## src/rtl/tcam_search_pipe.sv

```systemverilog
// Ternary CAM: DEPTH value/care-mask entries searched in parallel, lowest matching index wins.
// Latency: key sampled at edge N, match lines registered at N, result registered at N+1.
// Backpressure: none; one search accepted every cycle, results stream out in order.
module tcam_search_pipe #(
   parameter int WIDTH = 8,
   parameter int DEPTH = 16,
   parameter int IDX_W = 4
) (
   input  logic             clk,
   input  logic             rst_n,
   input  logic             clr,
   input  logic             wr_en,
   input  logic [IDX_W-1:0] wr_addr,
   input  logic [WIDTH-1:0] wr_data,
   input  logic [WIDTH-1:0] wr_mask,
   input  logic             wr_valid,
   input  logic             srch_en,
   input  logic [WIDTH-1:0] srch_key,
   output logic             rslt_valid,
   output logic             rslt_hit,
   output logic [IDX_W-1:0] rslt_idx,
   output logic             rslt_multi
);

   // Entry storage. Value and mask carry no reset; only the valid bits do.
   logic [WIDTH-1:0] ent_val [DEPTH];
   logic [WIDTH-1:0] ent_msk [DEPTH];
   logic [DEPTH-1:0] ent_vld;

   // Per-entry write decode; an address that matches no entry slot is simply dropped.
   logic [DEPTH-1:0] wr_sel;

   // Combinational match lines against current (pre-write) contents.
   logic [DEPTH-1:0] match_lines;

   // Stage-1 registers: frozen match lines plus stage valid.
   logic             s1_vld;
   logic [DEPTH-1:0] s1_lines;

   // Priority encode results computed from stage-1 lines.
   logic             enc_hit;
   logic [IDX_W-1:0] enc_idx;
   logic             enc_multi;

   // Decode the write address into a one-hot select, bounded to real entries.
   always_comb begin
      wr_sel = '0;
      for (int e = 0; e < DEPTH; e++) begin
         if (wr_en && (wr_addr == IDX_W'(e))) begin
            wr_sel[e] = 1'b1;
         end
      end
   end

   // Load value and mask of the addressed entry.
   always_ff @(posedge clk) begin
      for (int e = 0; e < DEPTH; e++) begin
         if (wr_sel[e]) begin
            ent_val[e] <= wr_data;
            ent_msk[e] <= wr_mask;
         end
      end
   end

   // Valid bits: clear wipes everything, then a same-edge write installs its own valid.
   always_ff @(posedge clk or negedge rst_n) begin
      if (!rst_n) begin
         ent_vld <= '0;
      end else begin
         for (int e = 0; e < DEPTH; e++) begin
            if (wr_sel[e]) begin
               ent_vld[e] <= wr_valid;
            end else if (clr) begin
               ent_vld[e] <= 1'b0;
            end
         end
      end
   end

   // Ternary compare: a bit matches when its care bit is 0 or value equals key.
   always_comb begin
      match_lines = '0;
      for (int e = 0; e < DEPTH; e++) begin
         match_lines[e] = ent_vld[e] && (((ent_val[e] ^ srch_key) & ent_msk[e]) == '0);
      end
   end

   // Stage 1: capture match lines so later writes/clears cannot disturb this search.
   always_ff @(posedge clk or negedge rst_n) begin
      if (!rst_n) begin
         s1_vld   <= 1'b0;
         s1_lines <= '0;
      end else begin
         s1_vld <= srch_en;
         if (srch_en) begin
            s1_lines <= match_lines;
         end
      end
   end

   // Lowest-index priority encode with a second-match detector for the multi flag.
   always_comb begin
      enc_hit   = 1'b0;
      enc_idx   = '0;
      enc_multi = 1'b0;
      for (int e = 0; e < DEPTH; e++) begin
         if (s1_lines[e]) begin
            if (enc_hit) begin
               enc_multi = 1'b1;
            end else begin
               enc_idx = IDX_W'(e);
            end
            enc_hit = 1'b1;
         end
      end
   end

   // Stage 2: registered result; payload held at zero whenever the strobe is low.
   always_ff @(posedge clk or negedge rst_n) begin
      if (!rst_n) begin
         rslt_valid <= 1'b0;
         rslt_hit   <= 1'b0;
         rslt_idx   <= '0;
         rslt_multi <= 1'b0;
      end else begin
         rslt_valid <= s1_vld;
         rslt_hit   <= s1_vld & enc_hit;
         rslt_idx   <= s1_vld ? enc_idx : '0;
         rslt_multi <= s1_vld & enc_multi;
      end
   end

endmodule

```

## config.mk

```make
export PLATFORM = asap7
export DESIGN_NAME = tcam_search_pipe
export DESIGN_NICKNAME = d
export VERILOG_FILES = /design/src/rtl/tcam_search_pipe.sv
export SDC_FILE = /design/constraint.sdc
export NUM_CORES = 1
export LEC_CHECK = 0
export BUFFER_PORTS_ARGS = -buffer_cell BUFx3_ASAP7_75t_R
export CAP_MARGIN = 20
export CORE_MARGIN = 1
export CORE_UTILIZATION = 51
export CORNER = BC
export DETAILED_ROUTE_END_ITERATION = 8
export PLACE_DENSITY = 0.78
export SLEW_MARGIN = 20
export SYNTH_ARGS = -nofsm -noshare
export SYNTH_HDL_FRONTEND = slang
export SYNTH_SLANG_ARGS = --single-unit
```

## constraint.sdc

```tcl
# times in ps, capacitances in fF
create_clock -name clk -period 208 [get_ports clk]
set_input_delay 52 -clock clk [delete_from_list [all_inputs] [get_ports clk]]
set_output_delay 52 -clock clk [all_outputs]
set_load 2 [all_outputs]
```

==> key figures, run 1 <==
Status
  • Outcome: finished, final reports clean

GRT
  • GR Util M4: under 10%
  • Number of global-route vias before repair: 10.1k
  • Grt M2 use: roughly a quarter
  • GRT overflow: 0
  • Busiest layer in global routing: M2
  • Largest net degree at the start of global routing: 41
  • Routing usage on M3: 18.8%
  • GRT Total Usage: 9.40%
  • First-pass GRT wire length: ~5500 um

Pwr
  • Gate power share: around a quarter
  • Sequential share of power: 48.7%
  • Total power per unit cell area: 31600 nW/um2
  • Proportion of power drawn by the clock network: approximately a quarter
  • Leak: 126 nW
  • Pint: 0.00481 W
  • NetSw: 0.00165 W
  • Maximum VDD drop: 8.01 mV
  • Sw Share: between 20% and 30%

Hold path
  • Worst hold path type: in2reg
  • Hold path start: srch_en

Placement
  • IO buf count: 40
  • RePlAce Congestion: approximately 0.57
  • HPWL after detailed placement: around 2400 um
  • Area after DPL: 196 um2

Yosys
  • Synth Cell Area: 191 um2
  • Async S/R FF share, synth: a little over an eighth
  • Synthesized flop and latch total: approximately 300
  • Synth Area per Inst: roughly 0.15 um2
  • Synth warn: 1
  • Sequential fraction of the synthesis area: 47.1%
  • Syn Inst Count: 1283
  • Unique masters post-synth: 43
  • Most common flop cell mapped by yosys: DFFHQNx1

Clocking
  • CTS buffer count: 34
  • Worst-Skew Late Latency: about 70 ps
  • CTS tree: built
  • Sink Count: 296
  • H-tree levels: 2
  • CTS clk-pin slew, worst paths: between 10 and 15 ps
  • CTS root buf: BUFx4
  • CTS Buffer Depth: 3

Worst setup path
  • Peak fanout along the critical path: 7
  • FF-to-FF setup slack: ~18 ps
  • Worst setup path endpoint: rslt_idx[0]$_DFF_PN0_
  • R2r endpoint: rslt_idx[0]$_DFF_PN0_
  • R2R depth: 5
  • Worst setup EP type: register
  • RR Startpoint: s1_lines[3]$_DFFE_PN0P_
  • Startpoint types: register
  • Req. time, crit path: 264 ps
  • CP startpoint: s1_lines[3]$_DFFE_PN0P_
  • Crit path DAT: approximately 250 ps
  • Critical path class: reg2reg

Final layout
  • Most common cell after layout, fill and taps aside: DFFHQNx1
  • Area grow syn2layout: 7.41%
  • Most frequent cells in the layout: 256 x DFFHQNx1, 230 x AO21x1, 224 x NOR2x1
  • Share of cells above drive strength 1: 30.5%
  • Ant. Diodes: 0
  • Nets: 1386
  • Finished Cell Area: between 200 and 250 um2

STA
  • Max frequency: ~5300 MHz
  • RSZ-0062 raised after global routing: no
  • WHS: 6.83 ps
  • Clock Skews: 4.95 ps
  • Final worst path period share: roughly nine tenths
  • Rel. slew slack: between 60% and 70%
  • Final Hold Viols: 0
  • Setup TNS: 0 ps
  • Min Clock Period, post-route: 190 ps
  • Final setup fails: 0
  • Slew @ Worst Pin: between 100 and 150 ps
  • Slew Viols, Final: 0

Detailed routing
  • Via density: around 7.5
  • DRC errors left: 0
  • Via count: between 10k and 15k
  • Routed WL per cell: about 2.4 um
  • Number of nets with antenna violations after routing: 0
  • TritonRoute pass-1 iters: 4
  • DRT iter0 DRCs: 431
  • Final Routed Wirelength: roughly 3600 um

Die
  • Die Area: ~460 um2
  • Die width: ~21 um
  • Die Y: 21.3 um
  • Num ports: ~40
  • Core Area: between 300 and 400 um2
  • Initial core utilization: roughly half
  • Cell row count: 71

Run
  • Max cap viols: 0
## power groups by stage
stage	combinational (W)	sequential [W]	clock (W)
after CTS	0.00160	0.00315	0.00173
after detailed placement	0.00159	0.00320	0
final	0.00160	0.00315	0.00172
after global routing	0.00166	0.00317	0.00180
after floorplan	0.00145	0.00317	0
after global placement	0.00157	0.00320	0
## worst max-delay path: stages (launching register included)
cell         delay, ps
DFFASRHQNx1         54
AND4x2              37
NAND2x1             15
OR5x1               42
AND3x1              17
AOI21x1             10
## registers in the layout (all words and copies together), names as in the netlist
register / flops
rslt_hit: 1
ent_msk: 128
ent_val: 128
rslt_multi: 1
s1_vld: 1
rslt_valid: 1
ent_vld: 16
rslt_idx: 4
s1_lines: 16
## cell usage after synthesis, types with 2 or more instances
master,count,area [um2]
NOR2x1,224,19.6
OAI21x1,3,0.350
OA211x2,36,4.20
BUFx12f,3,0.787
AND2x4,5,0.729
OR3x1,6,0.525
AOI21x1,3,0.350
BUFx6f,16,2.33
DFFHQNx1,256,74.6
NAND2x1,41,3.59
DFFASRHQNx1,40,15.2
AND2x2,9,0.787
INVx1,51,2.23
AND3x2,2,0.204
NOR3x1,9,1.44
AO21x1,230,20.1
AO21x2,10,1.02
BUFx4f,4,0.467
AO32x1,18,2.10
OA222x2,16,2.80
OA21x2,39,3.98
XOR2x1,10,1.75
AND4x1,4,0.408
OR2x2,16,1.40
XOR2x2,118,18.9
AND5x1,2,0.233
BUFx2,44,3.21
MAJx2,2,0.262
AND3x1,11,0.962
BUFx3,27,2.36
OA22x2,16,2.33
## worst min-delay path by stage
stage                                    endpoint  slack [ps]  cells after the start
after floorplan            ent_vld[0]$_DFFE_PN0P_          35                      0
after global placement    ent_msk[1][2]$_DFFE_PP_          44                      2
after detailed placement  ent_msk[1][4]$_DFFE_PP_          44                      2
after CTS                   rslt_idx[0]$_DFF_PN0_           3                      2
after global routing             s1_vld$_DFF_PN0_           3                      2
final                            s1_vld$_DFF_PN0_           7                      2
## final cells by class
type                       instances  area, um2
tap                              142       4.14
clock inverter                     3      0.219
timing repair buffer              88       9.07
sequential                       296       89.8
tie                               40       1.75
inverter                          53       2.36
fill                            1690        165
multi-input combinational        839       89.3
clock buffer                      56       8.15
## stage by stage
stage               setup slack (ps)  cells  utilization (%)  power (W)
floorplan                       28.0   1322                -    0.00462
global placement                8.30   1456             53.1    0.00477
detailed placement              8.27   1456             53.1    0.00479
CTS                             20.3   1516             55.4    0.00647
global route                    14.7   1517             55.4    0.00663
finish                          17.9   1517             55.4    0.00646
## routing by layer
layer  part of all wire (%)  routed length, um  vias to the layer above
M1                        -                  -                     4376
M2                       39               1400                     6257
M3                       48               1730                      616
M4                       10                373                       87
M5                      2.2                 78                        0
M6                        0                  0                        0
M7                        0                  0                        -
## repair_timing
action / in CTS / in global routing
setup buffers: 0 / 0
endpoints found under the hold margin: 21 / 2
setup endpoints to repair: 0 / 0
gates resized for setup: 0 / 0
hold buffers: 1 / 1
## logic make-up after synthesis
kind of cell / after synthesis / share of synthesized area (%)
AO/OA/AOI/OAI: 377 / 20.0
AND/OR/NAND/NOR: 332 / 15.8
flip-flops: 296 / 47.1
buffers and inverters: 147 / 6.04
XOR/XNOR: 128 / 10.8
adder cells (fa/ha/maj): 2 / 0.138
other: 1 / 0.0229
Note: power is estimated with default switching activity, not from simulation.
==> inputs of run 2 (changes only) <==
Settings changed: ABC_AREA from default to 1, CTS_BUF_LIST from default to BUFx8_ASAP7_75t_R BUFx16f_ASAP7_75t_R, SLEW_MARGIN 20 to 10.
==> key figures, run 2 <==
Status
  • Outcome: finished, final reports clean (unchanged)

STA
  • Slew @ Worst Pin: 108 ps (was 119 ps)
  • Clock Skews: 4.24 ps (was 4.95 ps)
  • RSZ-0062 raised after global routing: no (unchanged)
  • Slew Viols, Final: 0 (unchanged)
  • Setup TNS: 0 ps (unchanged)
  • Final setup fails: 0 (unchanged)
  • WHS: 4.39 ps (was 6.83 ps)
  • PnR worst setup slack: 17.2 ps (was 17.9 ps)
  • Final worst path period share: 91.7% (was 91.4%)
  • Rel. slew slack: 66.2% (was 62.8%)
  • Max frequency: 5240 MHz (was 5260 MHz)
  • Final Hold Viols: 0 (unchanged)
  • Min Clock Period, post-route: 191 ps (was 190 ps)

Final layout
  • Ant. Diodes: 0 (unchanged)
  • Finished Layout Cells: 1810 (was 1517)
  • Area grow syn2layout: 7.04% (was 7.41%)
  • Most frequent cells in the layout: 327 x AO21x1, 256 x DFFHQNx1, 241 x NOR2x1 (was 256 x DFFHQNx1, 230 x AO21x1, 224 x NOR2x1)
  • Share of cells above drive strength 1: 18.8% (was 30.5%)
  • Nets: 1674 (was 1386)
  • Most common cell after layout, fill and taps aside: AO21x1 (was DFFHQNx1)
  • Largest regs: ent_msk (128), ent_val (128) (unchanged)

Worst setup path
  • R2r endpoint: rslt_idx[1]$_DFF_PN0_ (was rslt_idx[0]$_DFF_PN0_)
  • Startpoint types: register (unchanged)
  • Most frequent CP cell: NAND2x1
  • Worst-path cell with the longest stage delay: DFFASRHQNx1 (unchanged)
  • Peak fanout along the critical path: 3 (was 7)
  • Worst setup EP type: register (unchanged)
  • R2R depth: 7 (was 5)
  • Critical path class: reg2reg (unchanged)
  • CP startpoint: s1_lines[8]$_DFFE_PN0P_ (was s1_lines[3]$_DFFE_PN0P_)
  • CP cell instances: NAND2x1 > NOR2x1 > NAND2x1 > NOR2x2 > NAND2x1 > OAI21x1 > AOI21x1 (was AND4x2 > NAND2x1 > OR5x1 > AND3x1 > AOI21x1)
  • Critical path's top delay family: simple AND/OR/NAND/NOR gates (unchanged)
  • Max stage delay on crit path: 54 ps (about the same)
  • FF-to-FF setup slack: 17 ps (was 18 ps)
  • Buf+Inv Stages, Crit Path: 0 (unchanged)
  • Req. time, crit path: 253 ps (was 264 ps)
  • Crit path DAT: 236 ps (was 246 ps)
  • RR Startpoint: s1_lines[8]$_DFFE_PN0P_ (was s1_lines[3]$_DFFE_PN0P_)

GRT
  • GRT Total Usage: 10.5% (was 9.40%)
  • Largest net degree at the start of global routing: 41 (unchanged)
  • First-pass GRT wire length: 6380 um (was 5470 um)
  • Number of global-route vias before repair: 11.9k (was 10.1k)
  • GRT overflow: 0 (unchanged)

Die
  • Die Y: 22.0 um (was 21.3 um)
  • Cell row count: 73 (was 71)
  • Die width: 22.0 um (was 21.3 um)
  • Initial core utilization: 52.0% (was 51.6%)
  • Core Area: 393 um2 (was 370 um2)
  • Die Area: 484 um2 (was 455 um2)
  • Num ports: 41 (unchanged)

Clocking
  • CTS Buffer Depth: 3 (unchanged)
  • Worst-Skew Late Latency: 61 ps (was 71 ps)
  • CTS root buf: BUFx8 (was BUFx4)
  • Sink Count: 296 (unchanged)
  • Hold buffer count at CTS: 0 (was 1)
  • Setup Fix Bufs, Post-CTS: 0 (unchanged)
  • CTS buffer count: 36 (was 34)
  • CTS clk-pin slew, worst paths: 11 ps (was 13 ps)
  • CTS tree: built (unchanged)
  • H-tree levels: 2 (unchanged)
  • Post-CTS resize count: 0 (unchanged)

Detailed routing
  • DRC errors left: 0 (unchanged)
  • DRT iter0 DRCs: 269 (was 431)
  • Via density: 7.34 (was 7.47)
  • Routed WL per cell: 2.33 um (was 2.36 um)
  • Number of nets with antenna violations after routing: 0 (unchanged)
  • Final Routed Wirelength: 4210 um (was 3580 um)
  • Via count: 13.3k (was 11.3k)
  • TritonRoute pass-1 iters: 4 (unchanged)

Yosys
  • Syn Inst Count: 1558 (was 1283)
  • Unique masters post-synth: 38 (was 43)
  • Dominant cell type by area after synthesis: DFFHQNx1 (unchanged)
  • Synthesized flop and latch total: 296 (unchanged)
  • Synth Cell Area: 204 um2 (was 191 um2)
  • Sequential fraction of the synthesis area: 44.0% (was 47.1%)
  • Synth top area cells: DFFHQNx1 37%, AO21x1 14%, NOR2x1 10% (was DFFHQNx1 39%, AO21x1 11%, NOR2x1 10%)
  • Synth warn: 1 (unchanged)
  • Most frequent cells after synthesis: 327 x AO21x1, 256 x DFFHQNx1, 241 x NOR2x1 (was 256 x DFFHQNx1, 230 x AO21x1, 224 x NOR2x1)
  • Synth top area share: 36.6% (was 39.1%)
  • Most common flop cell mapped by yosys: DFFHQNx1 (unchanged)
  • Async S/R FF share, synth: 13.5% (unchanged)
  • Most frequent cell after synthesis: AO21x1 (was DFFHQNx1)
  • Synth Area per Inst: 0.131 um2 (was 0.149 um2)

Placement
  • RePlAce Congestion: 0.588 (was 0.566)
  • HPWL after detailed placement: 2840 um (was 2400 um)
  • Placement Setup Slack: 16.9 ps (was 8.27 ps)
  • IO buf count: 40 (unchanged)
  • Inst Count DP: 1748 (was 1456)

Pwr
  • Total Power: 0.00623 W (was 0.00646 W)
  • Leak: 130 nW (was 126 nW)
  • Maximum VDD drop: 7.47 mV (was 8.01 mV)
  • Total power per unit cell area: 28500 nW/um2 (was 31600 nW/um2)

Run
  • Max cap viols: 0 (unchanged)

Hold path
  • Worst hold path type: in2async (was in2reg)
[run 2: changes by cell type after synthesis, sizes merged, moves of 19 or more]
cell	previous run	this run
INV	53	203
XOR2	128	24
AO21	240	336
NAND2	41	130
AND3	13	50
NAND3	0	32
XNOR2	0	24
NOR2	224	246
OA211	36	17
[run 2: per-layer routing]
metal,vias up,wire [um],global-route usage [%]
M1,5110,-,-
M2,7290,1570,25.8
M3,809,2020,21.4
M4,73,545,2.15
M5,0,73,1.56
M6,0,0,0
M7,-,0,0
[run 2: worst max path at each step]
stage | end | slack, ps | cells past startpoint
after CTS | rslt_idx[1]$_DFF_PN0_ | 20 | 7
after global placement | ent_vld[5]$_DFFE_PN0P_ | 17 | 8
final | rslt_idx[1]$_DFF_PN0_ | 17 | 7
after detailed placement | ent_vld[5]$_DFFE_PN0P_ | 17 | 8
after global routing | rslt_idx[1]$_DFF_PN0_ | 12 | 7
after floorplan | s1_lines[10]$_DFFE_PN0P_ | 35 | 7
[run 2: cell type report]
type,count,area [um2]
clock buffer,42,7.35
clock inverter,20,0.977
fill,1915,174
inverter,203,9.45
multi-input combinational,974,96.1
sequential,296,89.8
tap,146,4.26
tie,40,1.75
timing repair buffer,89,8.78
[run 2: cell families (layout without fill, tap and decap cells)]
kind of cell	Yosys count	after routing	synth area share [%]
and+or+nand+nor	473	473	22.3
AOI/OAI and AO/OA	453	453	21.0
DFF	296	296	44.0
buffers and inverters	287	354	8.89
xor gates and xnor gates	48	48	3.77
other	1	40	0.0214
[run 2: where the power goes]
part / internal, W / total [W] / switching, W / leakage, nW
logic: 0.000816 / 0.00151 / 0.000695 / 79.4
clock network: 0.000934 / 0.00171 / 0.000773 / 6.83
registers: 0.00273 / 0.00302 / 0.000286 / 43.5
total: 0.00448 / 0.00623 / 0.00175 / 130
[run 2: stage by stage]
step	cell area [um2]	utilization, %
CTS	218	55.6
finish	218	55.6
floorplan	206	-
detailed placement	210	53.5
global route	218	55.6
global placement	210	53.5
==> inputs of run 3 (changes only) <==
Settings changed: PLACE_DENSITY 0.78 to 0.7.
==> key figures, run 3 (synthesis results as in run 2) <==
Die
  • Die width: 22.0 um (unchanged)
  • Cell row count: 73 (unchanged)
  • Num ports: 41 (unchanged)
  • Initial core utilization: 52.0% (unchanged)
  • Die Area: 484 um2 (unchanged)
  • Core Area: 393 um2 (unchanged)
  • Die Y: 22.0 um (unchanged)

Pwr
  • Pint: 0.00452 W (was 0.00448 W)
  • Proportion of power drawn by the clock network: 28.0% (was 27.4%)
  • Sw Share: 27.9% (was 28.1%)
  • Maximum VDD drop: 6.90 mV (was 7.47 mV)
  • Gate power share: 24.1% (was 24.2%)
  • Total Power: 0.00628 W (was 0.00623 W)
  • NetSw: 0.00176 W (was 0.00175 W)
  • Total power per unit cell area: 28600 nW/um2 (was 28500 nW/um2)
  • Sequential share of power: 48.0% (was 48.4%)
  • Leak: 131 nW (was 130 nW)

Worst setup path
  • Crit path DAT: 236 ps (about the same)
  • Worst setup EP type: register (unchanged)
  • Req. time, crit path: 255 ps (was 253 ps)
  • Startpoint types: register (unchanged)
  • Critical path class: reg2reg (unchanged)
  • Peak fanout along the critical path: 3 (unchanged)
  • RR Startpoint: s1_lines[8]$_DFFE_PN0P_ (unchanged)
  • CP startpoint: s1_lines[8]$_DFFE_PN0P_ (unchanged)

STA
  • Final setup fails: 0 (unchanged)
  • Clock Skews: 4.13 ps (was 4.24 ps)
  • Setup TNS: 0 ps (unchanged)
  • Final Hold Viols: 0 (unchanged)
  • RSZ-0062 raised after global routing: no (unchanged)
  • PnR worst setup slack: 19.3 ps (was 17.2 ps)
  • Slew Viols, Final: 0 (unchanged)
  • Slew @ Worst Pin: 110 ps (was 108 ps)
  • Final worst path period share: 90.7% (was 91.7%)
  • WHS: 2.97 ps (was 4.39 ps)
  • Rel. slew slack: 65.6% (was 66.2%)
  • Max frequency: 5300 MHz (was 5240 MHz)
  • Min Clock Period, post-route: 189 ps (was 191 ps)

Detailed routing
  • Via count: 13.2k (was 13.3k)
  • DRC errors left: 0 (unchanged)
  • Number of nets with antenna violations after routing: 0 (unchanged)
  • Routed WL per cell: 2.31 um (was 2.33 um)
  • Final Routed Wirelength: 4190 um (was 4210 um)
  • TritonRoute pass-1 iters: 4 (unchanged)
  • DR WL M3: 1890 um (was 2020 um)
  • DRT iter0 DRCs: 345 (was 269)
  • M2 WL: 1750 um (was 1570 um)
  • Via density: 7.24 (was 7.34)
  • Routed M4 length: 469 um (was 545 um)

Clocking
  • CTS tree: built (unchanged)
  • Setup Fix Bufs, Post-CTS: 0 (unchanged)
  • CTS root buf: BUFx8 (unchanged)
  • Hold buffer count at CTS: 0 (unchanged)
  • Post-CTS resize count: 0 (unchanged)
  • CTS clk-pin slew, worst paths: 12 ps (was 11 ps)
  • CTS Buffer Depth: 3 (unchanged)
  • H-tree levels: 2 (unchanged)
  • Sink Count: 296 (unchanged)
  • Worst-Skew Late Latency: 63 ps (was 61 ps)
  • CTS buffer count: 36 (unchanged)

Final layout
  • Largest regs: ent_msk (128), ent_val (128) (unchanged)
  • Most frequent cells in the layout: 327 x AO21x1, 256 x DFFHQNx1, 241 x NOR2x1 (unchanged)
  • Area grow syn2layout: 7.52% (was 7.04%)
  • Finished Cell Area: 219 um2 (was 218 um2)
  • Share of cells above drive strength 1: 19.1% (was 18.8%)
  • Nets: 1682 (was 1674)
  • Most common cell after layout, fill and taps aside: AO21x1 (unchanged)
  • Ant. Diodes: 0 (unchanged)

GRT
  • First-pass GRT wire length: 6360 um (was 6380 um)
  • Number of global-route vias before repair: 11.8k (was 11.9k)
  • GRT Total Usage: 10.5% (about the same)
  • Largest net degree at the start of global routing: 41 (unchanged)
  • GRT overflow: 0 (unchanged)

Hold path
  • Worst hold path type: in2async (unchanged)

Placement
  • RePlAce Congestion: 0.564 (was 0.588)
  • Area after DPL: 211 um2 (was 210 um2)
  • Placement Setup Slack: 6.47 ps (was 16.9 ps)
  • HPWL after detailed placement: 2810 um (was 2840 um)
  • IO buf count: 40 (unchanged)

Status
  • Outcome: finished, final reports clean (unchanged)

Run
  • Max cap viols: 0 (unchanged)
-- run 3: cell type report --
cell class,count,area [um2]
clock buffers,43,7.67
multi-input cells,974,96.1
clock inverters,19,0.919
fillers,2033,173
flip-flops and latches,296,89.8
well taps,146,4.26
tie cells,40,1.75
repair buffers,97,9.48
inverters,203,9.45
-- run 3: power by group through the flow --
| stage | Clock (W) | Combinational [W] | Sequential, W |
|---|---|---|---|
| after floorplan | 0 | 0.00135 | 0.00304 |
| after global placement | 0 | 0.00149 | 0.00306 |
| after detailed placement | 0 | 0.00150 | 0.00307 |
| after CTS | 0.00177 | 0.00151 | 0.00301 |
| after global routing | 0.00184 | 0.00158 | 0.00304 |
| final | 0.00176 | 0.00151 | 0.00301 |
-- run 3: per-layer routing --
metal | track usage [%] | share of wire (%)
M4 | 1.97 | 11
M3 | 20.0 | 45
M7 | 0 | 0
M6 | 0 | 0
M2 | 27.5 | 42
M5 | 1.80 | 1.9
-- run 3: stage by stage --
stage	instances	utilization, %
2_1_floorplan	1597	-
3_3_place_gp	1756	53.7
3_5_place_dp	1756	53.7
4_1_cts	1818	55.9
5_1_grt	1818	55.9
6_report	1818	55.9
-- run 3: final timing paths --
check | depth (start not counted) | slack, ps | endpoint
setup / recovery | 7 | 19 | rslt_idx[1]$_DFF_PN0_
hold / removal | 1 | 3 | rslt_hit$_DFF_PN0_
setup reg to reg | 7 | 19 | rslt_idx[1]$_DFF_PN0_
hold reg to reg | 1 | 42 | rslt_idx[1]$_DFF_PN0_
max in group asynchronous | 1 | 177 | ent_vld[7]$_DFFE_PN0P_
min in group clk | 1 | 5 | s1_vld$_DFF_PN0_
-- run 3: worst max-delay path: stages, from the launching register on --
cell and delay [ps]:
DFFASRHQNx1 53, NAND2x1 24, NOR2x1 21, NAND2x1 23, NOR2x2 15, NAND2x1 15
OAI21x1 12, AOI21x1 9
